[src/rtl/calc_unit_sequencer.sv]
// Address/control sequencer for a pixel-by-input-channel calc unit.
// Issues buffer reads, aligns control with read data and result write-back.
module calc_unit_sequencer #(
   parameter int ADDR_WIDTH = 16,
   parameter int CNT_WIDTH  = 12,
   parameter int RD_LAT     = 1,
   parameter int CALC_LAT   = 3
) (
   input  logic                  clk,
   input  logic                  rst,
   input  logic                  start,
   input  logic [CNT_WIDTH-1:0]  num_pix,
   input  logic [CNT_WIDTH-1:0]  num_ic,
   input  logic                  hold,
   output logic                  busy,
   output logic                  done,
   output logic [ADDR_WIDTH-1:0] in_buf_raddr,
   output logic [ADDR_WIDTH-1:0] kn_buf_raddr,
   output logic                  calc_en,
   output logic                  calc_reset,
   output logic                  calc_we,
   output logic                  out_buf_we,
   output logic [ADDR_WIDTH-1:0] out_buf_waddr
);

   localparam int DRAIN_LEN = RD_LAT + CALC_LAT;
   localparam int DW        = $clog2(DRAIN_LEN + 1);

   typedef enum logic [1:0] {S_IDLE, S_RUN, S_DRAIN, S_DONE} state_t;

   state_t                r_state;
   logic [CNT_WIDTH-1:0]  r_num_pix;
   logic [CNT_WIDTH-1:0]  r_num_ic;
   logic [CNT_WIDTH-1:0]  r_pix;
   logic [CNT_WIDTH-1:0]  r_ic;
   logic [ADDR_WIDTH-1:0] r_in_addr;
   logic [DW-1:0]         r_drain_cnt;
   logic                  r_busy;
   logic                  r_done;

   logic [RD_LAT-1:0]     r_rd_en;
   logic [RD_LAT-1:0]     r_rd_first;
   logic [RD_LAT-1:0]     r_rd_last;
   logic [CNT_WIDTH-1:0]  r_rd_pix [RD_LAT];
   logic [CALC_LAT-1:0]   r_ca_we;
   logic [CNT_WIDTH-1:0]  r_ca_pix [CALC_LAT];

   logic w_issue;
   logic w_ic_last;
   logic w_pix_last;

   assign w_issue    = (r_state == S_RUN) && !hold;
   assign w_ic_last  = (r_ic == r_num_ic - CNT_WIDTH'(1));
   assign w_pix_last = (r_pix == r_num_pix - CNT_WIDTH'(1));

   // in_buf address is pix*num_ic+ic; issue order makes that a plain increment
   always_ff @(posedge clk or posedge rst) begin
      if (rst) begin
         r_state     <= S_IDLE;
         r_num_pix   <= '0;
         r_num_ic    <= '0;
         r_pix       <= '0;
         r_ic        <= '0;
         r_in_addr   <= '0;
         r_drain_cnt <= '0;
         r_busy      <= 1'b0;
         r_done      <= 1'b0;
      end else begin
         case (r_state)
            S_IDLE: begin
               r_done <= 1'b0;
               if (start) begin
                  r_num_pix <= num_pix;
                  r_num_ic  <= num_ic;
                  r_pix     <= '0;
                  r_ic      <= '0;
                  r_in_addr <= '0;
                  r_busy    <= 1'b1;
                  if (num_pix == '0 || num_ic == '0) begin
                     r_state <= S_DONE;
                     r_done  <= 1'b1;
                  end else begin
                     r_state <= S_RUN;
                  end
               end
            end
            S_RUN: begin
               if (!hold) begin
                  if (w_ic_last && w_pix_last) begin
                     r_state     <= S_DRAIN;
                     r_drain_cnt <= '0;
                  end else begin
                     r_in_addr <= r_in_addr + ADDR_WIDTH'(1);
                     if (w_ic_last) begin
                        r_ic  <= '0;
                        r_pix <= r_pix + CNT_WIDTH'(1);
                     end else begin
                        r_ic <= r_ic + CNT_WIDTH'(1);
                     end
                  end
               end
            end
            S_DRAIN: begin
               if (r_drain_cnt == DW'(DRAIN_LEN - 1)) begin
                  r_state <= S_DONE;
                  r_done  <= 1'b1;
               end else begin
                  r_drain_cnt <= r_drain_cnt + DW'(1);
               end
            end
            S_DONE: begin
               r_done  <= 1'b0;
               r_busy  <= 1'b0;
               r_state <= S_IDLE;
            end
            default: r_state <= S_IDLE;
         endcase
      end
   end

   always_ff @(posedge clk or posedge rst) begin
      if (rst) begin
         r_rd_en    <= '0;
         r_rd_first <= '0;
         r_rd_last  <= '0;
         r_ca_we    <= '0;
         for (int unsigned i = 0; i < RD_LAT; i++) r_rd_pix[i] <= '0;
         for (int unsigned i = 0; i < CALC_LAT; i++) r_ca_pix[i] <= '0;
      end else begin
         r_rd_en[0]    <= w_issue;
         r_rd_first[0] <= w_issue && (r_ic == '0);
         r_rd_last[0]  <= w_issue && w_ic_last;
         r_rd_pix[0]   <= r_pix;
         for (int unsigned i = 1; i < RD_LAT; i++) begin
            r_rd_en[i]    <= r_rd_en[i-1];
            r_rd_first[i] <= r_rd_first[i-1];
            r_rd_last[i]  <= r_rd_last[i-1];
            r_rd_pix[i]   <= r_rd_pix[i-1];
         end
         r_ca_we[0]  <= r_rd_last[RD_LAT-1];
         r_ca_pix[0] <= r_rd_pix[RD_LAT-1];
         for (int unsigned i = 1; i < CALC_LAT; i++) begin
            r_ca_we[i]  <= r_ca_we[i-1];
            r_ca_pix[i] <= r_ca_pix[i-1];
         end
      end
   end

   assign busy          = r_busy;
   assign done          = r_done;
   assign in_buf_raddr  = r_in_addr;
   assign kn_buf_raddr  = ADDR_WIDTH'(r_ic);
   assign calc_en       = r_rd_en[RD_LAT-1];
   assign calc_reset    = r_rd_first[RD_LAT-1];
   assign calc_we       = r_rd_last[RD_LAT-1];
   assign out_buf_we    = r_ca_we[CALC_LAT-1];
   assign out_buf_waddr = ADDR_WIDTH'(r_ca_pix[CALC_LAT-1]);

endmodule

[config.mk]
export PLATFORM = ihp-sg13g2
export DESIGN_NAME = calc_unit_sequencer
export DESIGN_NICKNAME = d
export VERILOG_FILES = /design/src/rtl/calc_unit_sequencer.sv
export SDC_FILE = /design/constraint.sdc
export NUM_CORES = 1
export LEC_CHECK = 0
export BUFFER_PORTS_ARGS = -buffer_cell sg13g2_buf_2
export CAP_MARGIN = 20
export CORE_MARGIN = 35
export CORE_UTILIZATION = 35
export CTS_BUF_LIST = sg13g2_buf_8
export CTS_CLUSTER_DIAMETER = 200
export DETAILED_ROUTE_END_ITERATION = 16
export GPL_ROUTABILITY_DRIVEN = 0
export PLACE_DENSITY_LB_ADDON = 0.15
export SETUP_SLACK_MARGIN = 0.02
export SYNTH_ARGS = -nofsm -noshare
export SYNTH_HDL_FRONTEND = slang
export SYNTH_SLANG_ARGS = --single-unit
[constraint.sdc]
create_clock -name clk -period 4.7 [get_ports clk]
set_input_delay 0.705 -clock clk [delete_from_list [all_inputs] [get_ports clk]]
set_output_delay 0.705 -clock clk [all_outputs]
set_load 0.02 [all_outputs]
# Yosys cells after proc, flatten, opt, wreduce, memory -nomap -nowiden
# Index checks and enable logic that the tools add are counted.
# W data, S select, Z words.
# totals
word_cells,86
out_inout_bits,54
in_bits,28
regBits,125
# classes
n_addsub,6
reduce_logical,21
n_mux,29
eq_ne,13
# ops
cell,n
$mux W12,7
$mux W16,3
$pmux W12 S2,2
$logic_not A12 Y1,3
$pmux W16 S2,1
$add A12 B1 Y12 const B,2
$eq A12 B12 Y1,2
$sub A12 B1 Y12 const B,2
$add A16 B1 Y16 const B,1
$ne A2 B2 Y1 const B,6
$reduce_and A4 Y1,3
$mux W2,5
$mux W3,3
$pmux W2 S4,1
$pmux W3 S2,1
$reduce_and A2 Y1,3
$reduce_bool A2 Y1,3
$reduce_and A5 Y1,1
$eq A2 B2 Y1 const B,2
$logic_and A1 B1 Y1,4
$mux W1,4
$add A3 B1 Y3 const B,1
$eq A3 B2 Y1 const B,1
$pmux W1 S3,1
other kinds (7),7

# Logic depth before layout (Yosys ltp)
# Gate-level depths: netlist of run 1.
# depth
depth_word,6
ltp_mapped,11
mapped_depth_nobuf,7

# Worst setup path after synthesis of run 1
# No wires, ideal clock.
# synth_timing
path_kind,register to register
startpoint,register r_num_ic[1]
endpoint,"register r_in_addr[13], in the netlist in_buf_raddr[13]"
path_buffers,3
path_stages_with_launch,11
setup_ns,0.128
path_slack_ns,2.983
t_arrival_ns,1.589
cell_sequence,dfrbpq_1 -> nor4_2 -> nand3_1 -> or4_1 -> a22oi_1 -> buf_2 -> and4_1 -> buf_8 -> nor2_2 -> buf_4 -> a22oi_1
# synth_via
elab_chain_len,5
# synth_lines
item,line,text
"start, declared",33,logic [CNT_WIDTH-1:0] r_num_ic;
"start signal, assigned",74,r_num_ic <= num_ic;
$sub A12 B1 Y12,53,assign w_ic_last = (r_ic == r_num_ic - CNT_WIDTH'(1));
$eq A12 B12 Y1,53,
$logic_and A1 B1 Y1,89,if (w_ic_last && w_pix_last) begin
$ne A2 B2 Y1 (no source line),-,
$reduce_and A4 Y1 (no source line),-,
"end signal, assigned",93,r_in_addr <= r_in_addr + ADDR_WIDTH'(1);
"end, declared",36,logic [ADDR_WIDTH-1:0] r_in_addr;
# Every way passes these cells.
# A chain may end at the register's enable or synchronous reset.

# Final worst setup path of run 1
# layout_timing
startpoint,register r_num_ic[1]
endpoint,"register r_in_addr[11], in the netlist in_buf_raddr[11]"
# The elaborated chain is that of the path after synthesis.

==> impl_metrics.json, run 1 <==
{
  "path_class": "flip-flop to flip-flop",
  "ctsHoldBuffers": 0,
  "crit_path_max_incr_delay_ns": 0.42,
  "dpl.hpwl_mm": 17.3,
  "hold_violations": 0,
  "ys_seq_area_frac": 0.556,
  "total_power_mw": 4.09,
  "std_cell_rows": 46,
  "worstPathArrival_ns": 2.69,
  "final_common_cell": "dfrbpq_1",
  "grt_pass1_wl_mm": 34.3,
  "core-area_mm2": 0.0308,
  "track_usage": 0.0485,
  "wl_per_cell_um": 30.6,
  "cp_slowest_cell": "nand4_1",
  "cpMostUsedCell": "buf_1",
  "clock_skew_ns": 0.0224,
  "metal4_length_um": 683,
  "rsz0062_at_grt": "no",
  "p_per_area_mw_per_mm2": 320,
  "overflow": 0,
  "worstHoldEndpoint": "out_buf_waddr[10]",
  "cts_resized": 0,
  "vias": 4779,
  "required_ns": 4.86,
  "postPlaceCellArea_mm2": 0.0116,
  "post-route-period-util": 0.537,
  "drt-total-wl_mm": 22.7,
  "die_x_um": 247,
  "final_nets": 770,
  "fin_crit_ns": 2.53,
  "min_from": "r_ca_pix[22]",
  "clkSinkCount": 125,
  "irDropWorstVdd_mv": 2.62,
  "synth_area_mm2": 0.0110,
  "maxSlewHeadroom": 0.745,
  "drtIter0Drc": 282,
  "cts.reportedPaths.clkPinSlew_ns": 0.02,
  "root_buffer": "buf_8",
  "start_kind": "flip-flop",
  "status": "finished with violations",
  "failed_checks": "max-fanout violations",
  "yosysWarningCount": 1,
  "cp-end-kind": "flip-flop",
  "wl_metal2_mm": 11.2,
  "dr.pass1.iters": 4,
  "cts_tree": "done",
  "antenna_cells": 0,
  "area_growth_syn_to_layout_pct": 16.0,
  "fin_area_mm2": 0.0128,
  "setup_tns_ns": 0,
  "hold_path.class": "flip-flop to flip-flop",
  "drv_fanout": 1,
  "worst_pin_slew_ns": 0.640,
  "slew_violations": 0,
  "viasPerCell": 6.43,
  "insertion_delay_ns": 0.31,
  "max_cap_viol_count": 0,
  "taps": 0,
  "synth_cell_types": 33,
  "worstPathMaxFanout": 8,
  "cts_made_buffers": 49,
  "rr_worst_depth": 10,
  "syn_inst": 621,
  "max_freq_mhz": 396,
  "cts_buffer_depth": 3,
  "drive_gt1_frac": 0.171,
  "start_util": 0.358,
  "ios": 82,
  "antenna_found_initial": 0,
  "port_buffers": 73,
  "cp_cell_sequence": "nor4_2, nand3_1, or4_1, a22oi_1, nand4_1, buf_1, buf_1, buf_1, nand4_1, a22oi_1",
  "die_area_mm2": 0.0612,
  "postSynthAreaPerCell_um2": 17.7,
  "wl_metal3_mm": 10.8,
  "cts_setup_buffers": 0,
  "final_cell_mix": "125 x dfrbpq_1, 73 x buf_2, 53 x buf_1",
  "dieHeight_um": 247,
  "cts_max_level": 5,
  "ys_ff_latch": 125,
  "antenna_left": 0,
  "setup_viol": 0,
  "r2r_slack_ns": 2.17,
  "drc": 0,
  "r2r-start": "r_num_ic[1]",
  "grt_pass1_vias": 4910,
  "whs_path_depth": 0,
  "grt_start_max_net_pins": 17,
  "p_leak_nw": 1200,
  "reg2reg_to": "in_buf_raddr[11]"
}
## how the worst max path moves through the flow
stage | start | endpoint | slack (ns) | cells past startpoint
after floorplan | rst | busy | 1.65 | 1
after global placement | r_num_ic[1] | in_buf_raddr[15] | 2.33 | 10
after detailed placement | r_num_ic[1] | in_buf_raddr[9] | 2.20 | 10
after CTS | r_num_ic[1] | in_buf_raddr[11] | 2.20 | 10
after global routing | r_num_ic[0] | in_buf_raddr[11] | 1.92 | 10
final | r_num_ic[1] | in_buf_raddr[11] | 2.17 | 10
## power by group
part	switching, mW	total [mW]	internal [mW]
registers	0.206	2.14	1.94
clock network	0.352	1.12	0.762
logic	0.465	0.829	0.364
total	1.02	4.09	3.06
## per-stage QoR
stage | utilization | hold WS, ns | setup slack (ns) | cells
2_1_floorplan | - | 0.184 | 1.65 | 628
3_3_place_gp | 0.377 | 0.184 | 2.33 | 691
3_5_place_dp | 0.377 | 0.184 | 2.20 | 691
4_1_cts | 0.415 | 0.183 | 2.20 | 743
5_1_grt | 0.415 | 0.169 | 1.92 | 743
6_report | 0.415 | 0.188 | 2.17 | 743
## synth_stat cells
cell type / number / share of area
nor2_2: 1 / 0.00099
buf_2: 5 / 0.0041
or2_1: 10 / 0.0082
nand3_1: 37 / 0.030
nand2b_1: 18 / 0.015
or4_1: 4 / 0.0053
a221oi_1: 7 / 0.0092
buf_1: 55 / 0.036
nand3b_1: 14 / 0.016
buf_8: 2 / 0.0043
and2_1: 11 / 0.0091
a21oi_1: 30 / 0.025
mux2_1: 29 / 0.048
a21o_1: 8 / 0.0092
and3_1: 3 / 0.0035
a22oi_1: 27 / 0.027
nor4_1: 19 / 0.019
nor4_2: 3 / 0.0059
xnor2_1: 7 / 0.0092
nand4_1: 15 / 0.015
buf_4: 1 / 0.0013
dfrbpq_1: 125 / 0.56
nand2_1: 26 / 0.017
or3_1: 1 / 0.0012
nor3_2: 1 / 0.0015
nor2_1: 34 / 0.022
o21ai_1: 44 / 0.036
xor2_1: 9 / 0.012
nor2b_1: 9 / 0.0074
nor3_1: 16 / 0.013
tielo: 1 / 0.00066
inv_1: 40 / 0.020
and4_1: 9 / 0.012
## worst max-delay path: cells and delay by family (launching register included)
kind,cells,cell delay [ns]
and+or+nand+nor,5,1.34
DFF,1,0.20
AOI/OAI and AO/OA,2,0.29
buffers and inverters,3,0.55
## cell families (layout without fill, tap and decap cells)
family                    count (synthesis)  count (layout)  share of synthesized area
and+or+nand+nor                         231             231                      0.203
DFF                                     125             125                      0.556
AOI/OAI and AO/OA                       116             116                      0.106
buffers and inverters                   103             218                     0.0657
muxes                                    29              29                     0.0478
xor gates and xnor gates                 16              16                     0.0211
other                                     1               8                   0.000659
## state kept, by name (all words and copies together) (netlist names)
signal / flops
out_buf_waddr: 12
r_num_pix: 12
r_ca_pix: 24
r_pix: 12
in_buf_raddr: 16
r_num_ic: 12
done: 1
r_rd_pix: 12
r_state: 2
r_ic: 12
r_ca_we: 3
r_drain_cnt: 3
calc_reset: 1
busy: 1
calc_we: 1
calc_en: 1
## area by class of cell
| type | instances | area, um2 |
|---|---|---|
| Multi-Input combinational cell | 392 | 4160 |
| Sequential cell | 125 | 6120 |
| Tie cell | 8 | 58.1 |
| Inverter | 40 | 218 |
| Timing Repair Buffer | 126 | 1050 |
| Clock buffer | 49 | 1160 |
| Fill cell | 1890 | 18000 |
| Clock inverter | 3 | 16.3 |
## layer usage
layer | part of all wire | vias up | GRT usage
Metal1 | - | 2499 | -
Metal2 | 0.49 | 2184 | 0.111
Metal3 | 0.48 | 96 | 0.0830
Metal4 | 0.030 | 0 | 0.00243
Metal5 | 0 | - | 0
Note: power is estimated with default switching activity, not from simulation.
==> run 2: changes to the inputs <==
Clock period 4.7 ns to 2.6 ns, I/O delays scaled along.
==> run 2 against run 1 <==
Effect of this change: the flow still finishes with violations (max-fanout violations); sequential share of layout area about the same; critical endpoint is now r_pix[10]; cell count unchanged; wire length up 3.4%; sequential cell count unchanged; clock skew down 0.017 ns; clock-buffer cell count unchanged; total power up 81%; hold slack better by 0.00056 ns; register-to-register slack worse by 1.9 ns; global-route usage up 0.17 points; cell area about the same.
==> impl_metrics.json, run 2 (synthesis results as in run 1) <==
{
  "status": "finished with violations",
  "failed_checks": "max-fanout violations",
  "largest_reg_flops": 24,
  "fin_crit_ns": 2.29,
  "p_comb_frac": 0.203,
  "drtIter0Drc": 238,
  "dpl.hpwl_mm": 17.8,
  "path_class": "flip-flop to flip-flop",
  "switching_share": 0.253,
  "cts_buffer_depth": 3,
  "hold_path.class": "flip-flop to flip-flop",
  "root_buffer": "buf_8",
  "wl_per_cell_um": 31.6,
  "start_util": 0.358,
  "dr.pass1.iters": 5,
  "intPower_mw": 5.53,
  "overflow": 0,
  "wl_metal2_mm": 11.4,
  "slew_violations": 0,
  "p_leak_nw": 1200,
  "final_common_cell": "dfrbpq_1",
  "drv_fanout": 1,
  "cts.reportedPaths.clkPinSlew_ns": 0.03,
  "maxSlewHeadroom": 0.757,
  "start_kind": "flip-flop",
  "power.share.clock": 0.272,
  "cts_resized": 0,
  "grt_pass1_wl_mm": 35.4,
  "p_per_area_mw_per_mm2": 580,
  "track_usage": 0.0502,
  "taps": 0,
  "cts_setup_buffers": 0,
  "insertion_delay_ns": 0.30,
  "total_power_mw": 7.41,
  "worst_pin_slew_ns": 0.609,
  "irDropWorstVdd_mv": 14.1,
  "final_cell_mix": "125 x dfrbpq_1, 75 x buf_2, 51 x buf_1",
  "hold_violations": 0,
  "final_nets": 770,
  "setup_tns_ns": 0,
  "vias": 4803,
  "ctsHoldBuffers": 0,
  "metal4_length_um": 687,
  "cts_max_level": 5,
  "top_register": "r_ca_pix",
  "cp_slowest_cell": "nor4_2",
  "worstPathArrival_ns": 2.46,
  "crit_buf_inv": 2,
  "rsz0062_at_grt": "no",
  "worstPathMaxFanout": 8,
  "dp_cells": 691,
  "std_cell_rows": 46,
  "required_ns": 2.76,
  "grt_pass1_vias": 4959,
  "max_freq_mhz": 436,
  "crit_path_max_incr_delay_ns": 0.34,
  "area_growth_syn_to_layout_pct": 16.1,
  "drt-total-wl_mm": 23.5,
  "antenna_found_initial": 0,
  "die_area_mm2": 0.0612,
  "p_switching_mw": 1.87,
  "clkSinkCount": 125,
  "post-route-period-util": 0.882,
  "grt_start_max_net_pins": 17,
  "ios": 82,
  "crit_family": "simple AND/OR/NAND/NOR gates",
  "dieHeight_um": 247,
  "cts_made_buffers": 49,
  "antenna_left": 0,
  "drc": 0,
  "max_cap_viol_count": 0,
  "antenna_cells": 0,
  "cp-end-kind": "flip-flop",
  "cp_cell_sequence": "nor4_2, nand3_1, or4_1, a22oi_1, nand4_1, buf_1, buf_1, nand3b_1, a22oi_1",
  "fin_area_mm2": 0.0128,
  "setup_viol": 0,
  "drive_gt1_frac": 0.175,
  "instances_no_fill": 743,
  "die_x_um": 247,
  "core-area_mm2": 0.0308,
  "cts_tree": "done",
  "wl_metal3_mm": 11.4,
  "p_seq_frac": 0.524,
  "postPlaceCellArea_mm2": 0.0116,
  "viasPerCell": 6.46,
  "clock_skew_ns": 0.00570,
  "port_buffers": 73
}
run 2: power by group through the flow:
stage	sequential (mW)	combinational, mW	clock [mW]
CTS	3.89	1.52	2.05
finish	3.88	1.51	2.02
floorplan	3.79	1.12	0
global route	3.96	1.67	2.15
global placement	3.89	1.49	0
detailed placement	3.90	1.51	0
run 2: area by class of cell:
type	count	area, um2
flip-flops and latches	125	6120
clock buffers	49	1160
repair buffers	126	1050
fillers	1868	18000
clock inverters	3	16.3
inverters	40	220
tie cells	8	58.1
multi-input cells	392	4160
run 2: worst paths after layout:
path	startpoint	to	slack, ns	cells past startpoint
min in group asynchronous	rst	r_num_pix[0]	0.40	2
max	r_num_ic[1]	r_pix[10]	0.31	9
max reg2reg	r_num_ic[1]	r_pix[10]	0.31	9
min	r_ca_pix[29]	r_ca_pix[17]	0.19	0
max in group asynchronous	rst	in_buf_raddr[9]	1.50	5
min reg2reg	r_ca_pix[29]	r_ca_pix[17]	0.19	0
run 2: routing by layer:
metal,part of all wire,global-route usage
Metal4,0.029,0.000626
Metal5,0.00089,0
Metal2,0.49,0.114
Metal3,0.48,0.0883
run 2: metrics by stage:
stage,hold slack [ns],utilization,worst slack (ns)
finish,0.189,0.415,0.306
global route,0.190,0.415,0.102
CTS,0.184,0.415,0.287
detailed placement,0.184,0.377,0.296
global placement,0.184,0.377,0.435
floorplan,0.184,-,0.883
==> run 3: changes to the inputs <==
Settings changed: ABC_AREA set to 1, PLACE_DENSITY set to 0.56, PLACE_DENSITY_LB_ADDON 0.15 to unset.
==> run 3 against run 2 <==
Effect of this change: critical path depth rose by 7; sequential share of layout area rose by 0.43 points; worst setup slack better by 0.045 ns; cell area decreased by 0.89%; cell count up 9.0%; sequential cell count is the same; highest routed layer is now Metal4; critical endpoint is now in_buf_raddr[10]; non-clock buffer count up 2; via count fell by 5.7%; register-to-register slack better by 0.04 ns; the run still ends with max-fanout violations unresolved.
==> impl_metrics.json, run 3 <==
{
  "hold_ws_ns": 0.188,
  "port_buffers": 73,
  "failed_checks": "max-fanout violations",
  "netlist_top_cells_area": "dfrbpq_1 56%, nand2_1 9.1%, nor2_1 4.3%, inv_1 3.5%, xnor2_1 3.2%",
  "drive_gt1_frac": 0.200,
  "wl_metal3_mm": 8.94,
  "fillCellCount": 1866,
  "cts_setup_buffers": 0,
  "setup_viol": 0,
  "area_growth_syn_to_layout_pct": 16.7,
  "p_per_area_mw_per_mm2": 510,
  "yosysWarningCount": 1,
  "status": "finished with violations",
  "core-area_mm2": 0.0299,
  "ys_ff_latch": 125,
  "clock_skew_ns": 0.00871,
  "wl_per_cell_um": 24.1,
  "synth_cell_types": 33,
  "p_leak_nw": 1140,
  "dieHeight_um": 246,
  "cts_made_buffers": 49,
  "antenna_cells": 0,
  "r2r_slack_ns": 0.35,
  "track_usage": 0.0435,
  "start_util": 0.363,
  "critPathLaunch": "r_num_ic[1]",
  "cts_resized": 0,
  "r2r-start": "r_num_ic[1]",
  "yosysMostFrequentCell": "nand2_1",
  "irDropWorstVdd_mv": 6.94,
  "path_class": "flip-flop to flip-flop",
  "endpoint": "in_buf_raddr[10]",
  "final_common_cell": "nand2_1",
  "post-route-period-util": 0.865,
  "hold_violations": 0,
  "hold_path.class": "flip-flop to flip-flop",
  "final_cell_mix": "136 x nand2_1, 125 x dfrbpq_1, 74 x buf_2",
  "synth_area_mm2": 0.0109,
  "ys.flop_type": "dfrbpq_1",
  "antenna_found_initial": 0,
  "fin_crit_ns": 2.25,
  "ios": 82,
  "grt_pass1_wl_mm": 30.6,
  "worstPathMaxFanout": 8,
  "maxSlewHeadroom": 0.861,
  "antenna_left": 0,
  "syn_inst": 667,
  "drc": 0,
  "metal4_length_um": 301,
  "dr.pass1.iters": 4,
  "vias": 4527,
  "rsz0062_at_grt": "no",
  "largest_reg_flops": 24,
  "cts_max_level": 5,
  "rr_worst_depth": 16,
  "drt-total-wl_mm": 19.6,
  "std_cell_rows": 45,
  "overflow": 0,
  "setup_tns_ns": 0,
  "grt_start_max_net_pins": 17,
  "cp-end-kind": "flip-flop",
  "taps": 0,
  "reg2reg_to": "in_buf_raddr[10]",
  "cts.reportedPaths.clkPinSlew_ns": 0.02,
  "final_nets": 837,
  "wl_metal2_mm": 10.3,
  "insertion_delay_ns": 0.30,
  "postSynthAreaPerCell_um2": 16.3,
  "post-route-util": 0.424,
  "ys_seq_area_frac": 0.564,
  "slew_violations": 0,
  "dpl.hpwl_mm": 15.5,
  "top_register": "r_ca_pix",
  "synth_common_cells": "136 x nand2_1, 125 x dfrbpq_1, 69 x inv_1, 64 x nor2_1, 38 x o21ai_1",
  "cts_tree": "done",
  "grt_pass1_vias": 4715,
  "drv_fanout": 1,
  "clkSinkCount": 125,
  "required_ns": 2.77,
  "cts_buffer_depth": 3,
  "worst_pin_slew_ns": 0.349,
  "root_buffer": "buf_8",
  "max_cap_viol_count": 0,
  "worstPathArrival_ns": 2.42,
  "start_kind": "flip-flop",
  "synth_top_cell_by_area": "dfrbpq_1",
  "drtIter0Drc": 180,
  "die_x_um": 246,
  "max_freq_mhz": 445,
  "ctsHoldBuffers": 0,
  "viasPerCell": 5.59,
  "die_area_mm2": 0.0606,
  "yosysTopAreaCellShare": 0.564
}
run 3: cell families (layout without fill, tap and decap cells):
kind of cell / Yosys count / after routing / synth area share
multiplexers: 5 / 5 / 0.00836
buffers and inverters: 114 / 250 / 0.0807
flip-flops: 125 / 125 / 0.564
AND/OR/NAND/NOR: 326 / 326 / 0.252
AO/OA/AOI/OAI: 69 / 69 / 0.0587
XOR/XNOR: 27 / 27 / 0.0361
other: 1 / 8 / 0.000668
run 3: area by class of cell:
type / instances / area, um2 / share of cell area
clock buffers: 49 / 1160 / 0.0912
clock inverters: 3 / 16.3 / 0.00129
inverters: 70 / 385 / 0.0304
multi-input cells: 427 / 3850 / 0.304
flip-flops and latches: 125 / 6120 / 0.483
tie cells: 8 / 58.1 / 0.00458
repair buffers: 128 / 1080 / 0.0852
run 3: through the flow:
stage / std cells / total power [mW] / cell area (um2) / worst slack (ns)
2_1_floorplan: 674 / 4.25 / 10900 / 0.906
3_3_place_gp: 756 / 4.46 / 11500 / 0.513
3_5_place_dp: 758 / 4.50 / 11500 / 0.349
4_1_cts: 810 / 6.52 / 12700 / 0.352
5_1_grt: 810 / 6.80 / 12700 / 0.0607
6_report: 810 / 6.46 / 12700 / 0.351
run 3: how the worst min path moves through the flow:
stage	depth (start not counted)	endpoint	start	slack, ns
2_1_floorplan	0	out_buf_waddr[0]	r_ca_pix[12]	0.18
3_3_place_gp	0	out_buf_waddr[2]	r_ca_pix[14]	0.18
3_5_place_dp	0	out_buf_waddr[10]	r_ca_pix[22]	0.18
4_1_cts	0	r_ca_pix[32]	r_rd_pix[8]	0.18
5_1_grt	0	r_ca_pix[23]	r_ca_pix[35]	0.18
6_report	0	r_ca_pix[25]	r_rd_pix[1]	0.19
run 3: layer usage:
metal,up-vias,part of all wire,GRT usage
Metal5,-,0,0
Metal4,0,0.015,0
Metal3,46,0.46,0.0735
Metal2,1997,0.53,0.103
Metal1,2484,-,-
run 3: report_power, final:
group / internal (mW) / switching, mW / total [mW]
sequential: 3.07 / 0.173 / 3.24
clock: 1.38 / 0.620 / 2.00
combinational: 0.475 / 0.743 / 1.22
total: 4.92 / 1.54 / 6.46
run 3: worst max-delay path, cell delays in order (launching register included):
cell	delay (ns)
dfrbpq_1	0.20
nor2_2	0.11
nand4_1	0.21
nor3_2	0.15
nand3_1	0.17
nor2_2	0.10
nand3_1	0.10
nand2_2	0.06
nand3_1	0.10
nor2_2	0.08
nand3_1	0.24
nand2_2	0.18
buf_8	0.12
buf_1	0.13
buf_1	0.10
nand2_1	0.04
o21ai_1	0.03
